File: config.mk
export PLATFORM = asap7
export DESIGN_NAME = fpu_op_sequencer
export DESIGN_NICKNAME = d
export VERILOG_FILES = /design/src/rtl/fpu_ctrl_pkg.sv /design/src/rtl/fpu_op_decode.sv /design/src/rtl/fpu_op_sequencer.sv
export SDC_FILE = /design/constraint.sdc
export NUM_CORES = 1
export LEC_CHECK = 0
export BUFFER_PORTS_ARGS = -buffer_cell BUFx2_ASAP7_75t_R
export CORE_MARGIN = 2.5
export CORE_UTILIZATION = 45
export CORNER = BC
export DETAILED_ROUTE_END_ITERATION = 8
export PLACE_DENSITY = 0.7
export REMOVE_ABC_BUFFERS = 1
export SYNTH_ARGS = -nofsm -noshare
export SYNTH_HDL_FRONTEND = slang
export SYNTH_SLANG_ARGS = --single-unit
File: constraint.sdc
# times in ps, capacitances in fF
create_clock -name clk -period 170 [get_ports clk]
set_input_delay 25.5 -clock clk [delete_from_list [all_inputs] [get_ports clk]]
set_output_delay 25.5 -clock clk [all_outputs]
set_load 1 [all_outputs]
File: src/rtl/fpu_ctrl_pkg.sv
// Shared FPU control definitions: sequencer state encoding, op-bit indices and default latencies.
package fpu_ctrl_pkg;

    typedef enum logic [1:0] {
        ST_IDLE = 2'd0,
        ST_EXEC = 2'd1,
        ST_RESP = 2'd2
    } fpu_state_e;

    localparam int unsigned OP_MODE = 0;
    localparam int unsigned OP_ADD  = 1;
    localparam int unsigned OP_MUL  = 2;
    localparam int unsigned OP_DIV  = 3;
    localparam int unsigned OP_CMP  = 4;

    localparam int unsigned OPCODE_W_DEF = 5;
    localparam int unsigned LAT_ADD_DEF  = 3;
    localparam int unsigned LAT_MUL_DEF  = 4;
    localparam int unsigned LAT_DIV_DEF  = 12;
    localparam int unsigned LAT_CMP_DEF  = 1;
    localparam int unsigned CNT_W_DEF    = 4;

endpackage

File: src/rtl/fpu_op_decode.sv
// Combinational opcode decode: legality (exactly one op-select bit) and execute latency.
// Takes only the op-select field; the mode bit never affects legality or latency.
module fpu_op_decode
    import fpu_ctrl_pkg::*;
#(
    parameter int unsigned OPCODE_W = OPCODE_W_DEF,
    parameter int unsigned LAT_ADD  = LAT_ADD_DEF,
    parameter int unsigned LAT_MUL  = LAT_MUL_DEF,
    parameter int unsigned LAT_DIV  = LAT_DIV_DEF,
    parameter int unsigned LAT_CMP  = LAT_CMP_DEF,
    parameter int unsigned CNT_W    = CNT_W_DEF
) (
    input  logic [OPCODE_W-1:1] op_sel,
    output logic                legal,
    output logic [CNT_W-1:0]    latency
);

    // Compare and any op bit above it share the compare latency.
    always_comb begin
        legal   = $onehot(op_sel);
        latency = CNT_W'(LAT_CMP);
        if (op_sel[OP_ADD]) begin
            latency = CNT_W'(LAT_ADD);
        end else if (op_sel[OP_MUL]) begin
            latency = CNT_W'(LAT_MUL);
        end else if (op_sel[OP_DIV]) begin
            latency = CNT_W'(LAT_DIV);
        end
    end

endmodule

File: src/rtl/fpu_op_sequencer.sv
// FPU op sequencer: accepts a command, holds a one-hot operation for its class latency, then responds.
// Optional FPU_SEQ_OPCOUNT_EN adds a wrapping 16-bit count of completed legal responses (op_count).
module fpu_op_sequencer
    import fpu_ctrl_pkg::*;
#(
    parameter int unsigned OPCODE_W = OPCODE_W_DEF,
    parameter int unsigned LAT_ADD  = LAT_ADD_DEF,
    parameter int unsigned LAT_MUL  = LAT_MUL_DEF,
    parameter int unsigned LAT_DIV  = LAT_DIV_DEF,
    parameter int unsigned LAT_CMP  = LAT_CMP_DEF,
    parameter int unsigned CNT_W    = CNT_W_DEF
) (
    input  logic                clk,
    input  logic                rst,
    input  logic                cmd_valid,
    output logic                cmd_ready,
    input  logic [OPCODE_W-1:0] cmd_opcode,
    output logic [OPCODE_W-1:0] operation,
    output logic                op_start,
    output logic                busy,
    output logic                rsp_valid,
    input  logic                rsp_ready,
    output logic                rsp_error,
    output logic [OPCODE_W-1:0] rsp_opcode
`ifdef FPU_SEQ_OPCOUNT_EN
    ,
    output logic [15:0]         op_count
`endif
);

    localparam logic [1:0] S_IDLE = ST_IDLE;
    localparam logic [1:0] S_EXEC = ST_EXEC;
    localparam logic [1:0] S_RESP = ST_RESP;

    logic [1:0]          state, state_d;
    logic [CNT_W-1:0]    cnt, cnt_d;
    logic [OPCODE_W-1:0] operation_d;
    logic                op_start_d;
    logic                rsp_valid_d;
    logic                rsp_error_d;
    logic [OPCODE_W-1:0] rsp_opcode_d;
    logic                dec_legal;
    logic [CNT_W-1:0]    dec_latency;
`ifdef FPU_SEQ_OPCOUNT_EN
    logic [15:0]         op_count_d;
`endif

    fpu_op_decode #(
        .OPCODE_W (OPCODE_W),
        .LAT_ADD  (LAT_ADD),
        .LAT_MUL  (LAT_MUL),
        .LAT_DIV  (LAT_DIV),
        .LAT_CMP  (LAT_CMP),
        .CNT_W    (CNT_W)
    ) u_decode (
        .op_sel  (cmd_opcode[OPCODE_W-1:1]),
        .legal   (dec_legal),
        .latency (dec_latency)
    );

    // The only unregistered output: ready in IDLE unless reset is held.
    assign cmd_ready = (state == S_IDLE) && !rst;

    // Next-state and next-output decode.
    always_comb begin
        state_d      = state;
        cnt_d        = cnt;
        operation_d  = operation;
        op_start_d   = 1'b0;
        rsp_valid_d  = rsp_valid;
        rsp_error_d  = rsp_error;
        rsp_opcode_d = rsp_opcode;
`ifdef FPU_SEQ_OPCOUNT_EN
        op_count_d   = op_count;
`endif
        case (state)
            S_IDLE: begin
                if (cmd_valid && cmd_ready) begin
                    if (dec_legal) begin
                        state_d     = S_EXEC;
                        cnt_d       = dec_latency;
                        operation_d = cmd_opcode;
                        op_start_d  = 1'b1;
                    end else begin
                        state_d      = S_RESP;
                        rsp_valid_d  = 1'b1;
                        rsp_error_d  = 1'b1;
                        rsp_opcode_d = cmd_opcode;
                    end
                end
            end
            S_EXEC: begin
                cnt_d = cnt - CNT_W'(1);
                if (cnt == CNT_W'(1)) begin
                    state_d      = S_RESP;
                    operation_d  = '0;
                    rsp_valid_d  = 1'b1;
                    rsp_error_d  = 1'b0;
                    rsp_opcode_d = operation;
                end
            end
            S_RESP: begin
                if (rsp_ready) begin
                    state_d      = S_IDLE;
                    rsp_valid_d  = 1'b0;
                    rsp_error_d  = 1'b0;
                    rsp_opcode_d = '0;
`ifdef FPU_SEQ_OPCOUNT_EN
                    if (!rsp_error) begin
                        op_count_d = op_count + 16'd1;
                    end
`endif
                end
            end
            default: begin
                state_d     = S_IDLE;
                operation_d = '0;
                rsp_valid_d = 1'b0;
            end
        endcase
    end

    // State and output registers; reset aborts any command in flight.
    always_ff @(posedge clk) begin
        if (rst) begin
            state      <= S_IDLE;
            cnt        <= '0;
            operation  <= '0;
            op_start   <= 1'b0;
            busy       <= 1'b0;
            rsp_valid  <= 1'b0;
            rsp_error  <= 1'b0;
            rsp_opcode <= '0;
`ifdef FPU_SEQ_OPCOUNT_EN
            op_count   <= 16'd0;
`endif
        end else begin
            state      <= state_d;
            cnt        <= cnt_d;
            operation  <= operation_d;
            op_start   <= op_start_d;
            busy       <= (state_d != S_IDLE);
            rsp_valid  <= rsp_valid_d;
            rsp_error  <= rsp_error_d;
            rsp_opcode <= rsp_opcode_d;
`ifdef FPU_SEQ_OPCOUNT_EN
            op_count   <= op_count_d;
`endif
        end
    end

endmodule
* Yosys cells after proc, flatten, opt, wreduce, memory -nomap -nowiden *
Cells that the tools add are included.
W data, S select, Z words.

cells by class
  add/sub/neg operators = 4
  equality and inequality tests = 9
  muxes and demuxes = 28
  bitwise gates (word level) = 3
  reductions and logical operators = 12

operators with widths
  operator               count
  $mux W5                7
  $pmux W5 S3            2
  $mux W4                5
  $mux W2                4
  $ne A2 B2 Y1 const B   4
  $pmux W4 S2            1
  $reduce_and A4 Y1      2
  $mux W1                6
  $pmux W1 S3            2
  $pmux W2 S3            1
  $reduce_and A5 Y1      1
  $add A1 B1 Y2          2
  $eq A4 B1 Y1 const B   1
  $reduce_bool A2 Y1     2
  $sub A4 B1 Y4 const B  1
  $add A3 B3 Y3          1
  $eq A3 B1 Y1 const B   1
  $not A1 Y1             3
  $reduce_and A3 Y1      1
  $reduce_bool A3 Y1     1
  $reduce_or A3 Y1       1
  $eq A2 B1 Y1 const B   1
  $eq A2 B2 Y1 const B   1
  $logic_and A1 B1 Y1    2
  3 further kinds        3

storage, ports and cells
  bits in registers = 20
  input bits = 9
  output and inout bits = 15
  logic and storage cells = 64

* Logic depth before layout (Yosys ltp) *
Gate-level depths: netlist (run 1).

  word-level depth = 7
  mapped depth = 7
  mapped depth without buffers = 6

* Cells and area by module *
A second synthesis (run 1) with hierarchy kept.

unflattened totals
  cells, all modules = 149
  area total of the unflattened synthesis = 17.904 sq um

modules (own cells, without submodules)
  module            times used  cells each  area each (sq um)  sequential area each (sq um)
  fpu_op_sequencer  1           137         16.796             5.832
  fpu_op_decode     1           12          1.108              0.000

* Worst setup path after synthesis (run 1) *
Ideal clock, no wire load.

  kind = register to register
  start point = reg state[1]
  end point = reg state[1]
  library setup time = 15.2 ps
  arrival = 166.5 ps
  path slack = -11.8 ps
  cell stages (with the launch flop) = 7
  buffers on the path = 1
  clock period less this slack = 181.8 ps
  cells stage by stage = DFFHQNx1 -> BUFx6f -> INVx3 -> OR4x2 -> OR4x2 -> OA211x2 -> NOR2x1

between the ends
  cells in the longest elaborated chain, start to end = 5

RTL lines
  what                    RTL line                                        RTL
  start, declared         fpu_op_sequencer.sv:35                          logic [1:0] state, state_d;
  start signal, assigned  fpu_op_sequencer.sv:138                         state <= state_d;
  $logic_not A2 Y1        fpu_op_sequencer.sv:62, fpu_op_sequencer.sv:76
  $logic_and A1 B1 Y1     fpu_op_sequencer.sv:62                          assign cmd_ready = (state == S_IDLE) && !rst;
  $logic_and A1 B1 Y1     fpu_op_sequencer.sv:78                          if (cmd_valid && cmd_ready) begin
  $mux W2                 fpu_op_sequencer.sv:78
  $pmux W2 S3 (*)         fpu_op_sequencer.sv:76                          case (state)

Every way passes the cells marked *; elsewhere a longest branch is shown, timed or not.
A chain may end at the register's enable or synchronous reset.

* Worst setup path in the final report (run 1) *
  start point = reg state[0]
  end point = reg rsp_opcode[3]

between the ends
  cells in the longest elaborated chain, start to end = 5

RTL lines
  what                         RTL line                                        RTL
  $logic_not A2 Y1             fpu_op_sequencer.sv:62, fpu_op_sequencer.sv:76
  $logic_and A1 B1 Y1          fpu_op_sequencer.sv:62
  $logic_and A1 B1 Y1          fpu_op_sequencer.sv:78
  $ne A2 B1 Y1 (no line)       -
  $reduce_and A5 Y1 (no line)  -
  end signal, assigned         fpu_op_sequencer.sv:145                         rsp_opcode <= rsp_opcode_d;
  end, declared                fpu_op_sequencer.sv:24                          output logic [OPCODE_W-1:0] rsp_opcode

Parallel ways exist; a longest one is shown, timed or not.

==> results.toml, run 1 <==
[layout]
seqCellArea_um2 = 5.83
multi_input_area_um2 = 9.54
diodes = 0
area_growth_pct = 23.0
n_fill_cell = 204
post_route_cells_drive_above_1_share_pct = 39.3
final_area_um2 = 21.8
layout.nets = 189
final_cell_mix = "26 x INVx1, 26 x BUFx2, 20 x DFFHQNx1, 16 x BUFx3, 10 x AND3x1"

[routing]
drc = 0
drt-m2-wl_um = 142
drt_iter0_drc = 43
routedWlPerCell_um = 1.75
wl_m4_um = 34
wl_m3_um = 190
wirelength_um = 389
dr.pass1.iters = 3
antenna_left = 0
vias_per_cell = 6.27
vias = 1393

[flow_run]
max_cap_violations = 0

[clock_tree]
ctsLongestPathBuffers = 2
htreeDepth = 1
clkTransAtPathRegs_ps = 25
hold_buffers = 0
root_buffer = "BUFx2"
cts_tree = "done"
numCtsBuffers = 3
clkSinkCount = 20
insertion_delay_ps = 34

[sta]
rsz0062_at_grt = "true"
max_freq_ghz = 5.66
period_share_pct = 104
relSlewSlack_pct = 85.6
timing.final.ws_setup_ps = -6.75
setup_viol_count_final = 6
fin_skew_ps = 1.85
final_max_slew_viol_count = 0
tightest_slew_ps = 46.1
holdWs_ps = 4.27
hold_viol_final = 0
min_period_ps = 177

[synthesis]
avgSynthCellArea_um2 = 0.126
synth_cell_types = 32
netlist_area_um2 = 17.7
yosysSeqAreaShare_pct = 32.9
ys_seq_elements = 20
syn_inst = 141
ys.warnings.count = 1

[floorplan]
rows = 22
chipHeight_um = 11.3
pin_count = 24
core_area_um2 = 36.9
die_x_um = 11.3
start_util_pct = 48.1
die_area_um2 = 127

[worst_hold_path]
hold_start = "cmd_opcode[0]"
hold_path.class = "input port to flop"
whs_path_depth = 2
whs_endpoint = "operation[0]"

[power_and_ir_drop]
peakVddDrop_v = 0.00511
power_per_cell_area_nw_per_um2 = 18600
power.total_uw = 405
power.leakage_uw = 0.0140

[global_routing]
grt_use_m4_pct = 1.61
grt_pass1_wl_um = 620
grtUsageTotal_pct = 3.82
grt_pass1_vias = 1337
use_m2_pct = 7.84
use_m3_pct = 7.45
grt-busiest-layer = "M2"
overflow = 0
grt_max_degree = 16

[placement]
gp_congestion = 0.470
dpl_cell_area_um2 = 21.3
dpl.hpwl_um = 316
portBuffers = 23

[status]
outcome = "finished, violations left"
violations = "negative setup slack"

[setup_path]
r2r_start = "state[0]"
crit_type = "flop to flop"
critPathLaunchType = "flop"
path_max_fanout = 5
required_ps = 193
end_kind = "flop"
timing.rr.end = "rsp_opcode[3]"
arrival_ps = 200
r2r_setup_slack_ps = -7
reg2reg_depth = 6
## worst max path at each step
stage	endpoint	depth (start not counted)	slack [ps]	startpoint
after floorplan	state[1]	5	-65	state[0]
after global placement	cnt[0]	7	-5	cmd_opcode[1]
after detailed placement	cnt[0]	7	-8	cmd_opcode[1]
after CTS	rsp_opcode[3]	6	-7	state[0]
after global routing	rsp_opcode[2]	6	-12	state[0]
final	rsp_opcode[3]	6	-7	state[0]
## per-stage QoR
stage / TNS [ps] / std cells / utilization, % / setup WS (ps)
after floorplan: -916 / 132 / - / -64.5
after global placement: -31.8 / 217 / 57.8 / -4.56
after detailed placement: -53.9 / 217 / 57.8 / -7.54
after CTS: -36.8 / 221 / 58.9 / -7.18
after global routing: -78.9 / 222 / 59.2 / -12.4
final: -31.3 / 222 / 59.2 / -6.75
## flip-flops by register name, indices dropped and copies added, names as in the netlist
register and cells:
op_start 1, rsp_opcode 5, operation 5, cnt 4, rsp_error 1, rsp_valid 1
state 2, busy 1
## routing by layer
layer  up-vias  part of all wire, %
M1         570                    -
M4          17                  8.7
M3          82                   49
M6           0                    0
M2         724                   37
M7           -                    0
M5           0                  5.7
## critical path, cell delays in order (launching register included)
cell and delay, ps:
DFFHQNx1 42, INVx1 10, OR4x2 35, OR4x2 38
BUFx6f 17, AND3x1 13, AOI211x1 11
## layout make-up
cell class	instances	area share, %
inverter	28	6.08
clock buffer	3	1.00
multi-input combinational	84	43.7
tap	44	5.88
sequential	20	26.7
timing repair buffer	43	16.6
## power by group
part	internal (µW)	leakage [µW]	switching, µW	total (µW)
Sequential	195	0.00327	7.21	202
Clock	24.2	0.000130	54.5	78.7
Combinational	62.9	0.0106	61.2	124
Total	282	0.0140	123	405
## cell families after synthesis
group           Yosys count  synth area share (%)
simple gates             46                  25.6
flops                    20                  32.9
buf+inv                  37                  13.5
compound gates           37                  27.0
xor+xnor                  1                 0.986
## cell usage after synthesis (all sizes together)
master / number / area, µm²
AND2: 5 / 0.437
AND3: 11 / 0.962
AND4: 5 / 0.525
AO21: 6 / 0.525
AO22: 1 / 0.131
AO31: 1 / 0.233
AO32: 9 / 1.05
AOI21: 3 / 0.350
AOI211: 7 / 1.22
AOI22: 5 / 0.729
BUF: 9 / 1.06
DFFHQN: 20 / 5.83
INV: 28 / 1.33
NAND2: 6 / 0.583
NAND3: 1 / 0.160
NOR2: 4 / 0.350
NOR3: 1 / 0.160
OA21: 2 / 0.204
OA211: 2 / 0.233
OAI21: 1 / 0.117
OR2: 1 / 0.117
OR3: 6 / 0.569
OR4: 6 / 0.685
XNOR2: 1 / 0.175
## what timing repair did
action / in CTS / in global routing
pin swaps: 0 / 8
resized for setup: 4 / 2
endpoints found under the setup margin: 7 / 14
setup buffers: 1 / 2
Note: power is estimated with default switching activity, not from simulation.
==> run 2, diff against run 1 <==
- CAP_MARGIN: default -> 10
- CORE_ASPECT_RATIO: default -> 0.8
==> results.toml, run 2 (same netlist as run 1, synthesis figures left out) <==
[clock_tree]
root_buffer = "BUFx2"
clkTransAtPathRegs_ps = 26
numCtsBuffers = 3
insertion_delay_ps = 35
htreeDepth = 1
ctsLongestPathBuffers = 2
clkSinkCount = 20
cts_tree = "done"

[floorplan]
die_x_um = 12.0
pin_count = 24
rows = 20
start_util_pct = 47.2
die_area_um2 = 128
core_area_um2 = 37.6
chipHeight_um = 10.6

[layout]
area_growth_pct = 22.8
post_route_cells_drive_above_1_share_pct = 39.1
reg_top3 = "operation (5), rsp_opcode (5), cnt (4)"
final_area_um2 = 21.8
layout.nets = 189
n_fill_cell = 205
diodes = 0
final_cell_mix = "26 x INVx1, 26 x BUFx2, 20 x DFFHQNx1, 17 x BUFx3, 11 x AND3x1"
layoutNonFillerInstCount = 219

[sta]
period_share_pct = 101
relSlewSlack_pct = 85.6
fin_skew_ps = 2.88
tightest_slew_ps = 46.2
final_max_slew_viol_count = 0
min_period_ps = 172
setup_viol_count_final = 6
max_freq_ghz = 5.81
hold_viol_final = 0
rsz0062_at_grt = "true"
timing.final.ws_setup_ps = -2.12

[setup_path]
crit_path_frequent_cell = "OR4x2"
crit_chain = "INVx3 -> OR4x2 -> OR4x2 -> BUFx3 -> AND3x1 -> AOI211x1"
path_max_fanout = 5
slowest_delay_ps = 50
end_kind = "flop"
cp_num_buf_inv = 2
critPathLaunchType = "flop"
arrival_ps = 198
crit_path_top_delay_cell = "DFFHQNx1"
required_ps = 196
crit_type = "flop to flop"
cp_top_family = "simple AND/OR/NAND/NOR gates"

[global_routing]
grt_pass1_wl_um = 620
grtUsageTotal_pct = 3.69
overflow = 0
grt_pass1_vias = 1298
grt_max_degree = 16

[routing]
drc = 0
wirelength_um = 387
drt_iter0_drc = 25
dr.pass1.iters = 2
antenna_left = 0
routedWlPerCell_um = 1.77
vias_per_cell = 6.32
vias = 1383

[placement]
portBuffers = 23
dpl_cell_area_um2 = 21.1
placedCellCount = 212
gp_congestion = 0.501
dpl.hpwl_um = 318

[power_and_ir_drop]
power.leakage_uw = 0.0141
peakVddDrop_v = 0.00459
power_per_cell_area_nw_per_um2 = 19300

[flow_run]
max_cap_violations = 0

[status]
violations = "negative setup slack"
outcome = "finished, violations left"

[worst_hold_path]
hold_path.class = "input port to flop"
==> run 2: cell types whose count changed in the layout (fill, tap and decap cells not counted), sizes merged <==
cell	before	now
BUF	46	47
==> run 2: path summary, 6_finish.rpt <==
check | startpoint | to | slack, ps | depth (start not counted)
min | cmd_opcode[2] | operation[2] | 5 | 2
max | state[1] | rsp_opcode[3] | -2 | 6
min reg2reg | rsp_valid | rsp_valid | 45 | 1
max reg2reg | state[1] | rsp_opcode[3] | -2 | 6
==> run 2: per-stage QoR <==
step | worst slack, ps | TNS, ps | total power [µW] | utilization, % | hold slack, ps
2_1_floorplan | -64.5 | -916 | 287 | - | 20.2
3_3_place_gp | -6.69 | -17.6 | 329 | 56.0 | 43.6
3_5_place_dp | -6.51 | -34.5 | 330 | 56.0 | 44.3
4_1_cts | -1.89 | -8.28 | 422 | 57.3 | 4.33
5_1_grt | -6.29 | -36.6 | 435 | 57.9 | 3.39
6_report | -2.12 | -8.47 | 421 | 57.9 | 5.00
==> run 2: final cells by class <==
type                       instances  area [µm²]  share of cell area (%)
sequential                        20        5.83                    26.8
tap                               40        1.17                    5.35
inverter                          28        1.33                    6.09
clock buffer                       4       0.335                    1.54
multi-input combinational         84        9.52                    43.7
timing repair buffer              43        3.60                    16.5
==> run 2: layer usage <==
metal	share of wire (%)	vias to the layer above	GRT usage, %	routed length [µm]
M7	0	-	0	0
M3	45	80	6.98	175
M1	-	571	-	-
M4	15	8	3.03	57
M5	1.3	0	0.551	5
M6	0	0	0	0
M2	39	724	7.45	149
==> run 2: repair_timing <==
item,4_1_cts,5_1_grt
setup endpoints to repair,7,10
cloned,0,0
pin swaps,1,3
resized for setup,3,1
hold buffers,0,0
setup buffers,1,2
==> run 2: power breakdown <==
group          leakage, µW  internal (µW)  switching [µW]  total, µW
Combinational       0.0106           62.7            60.8        124
Clock             0.000217           38.2            56.3       94.5
Sequential         0.00327            195            7.44        203
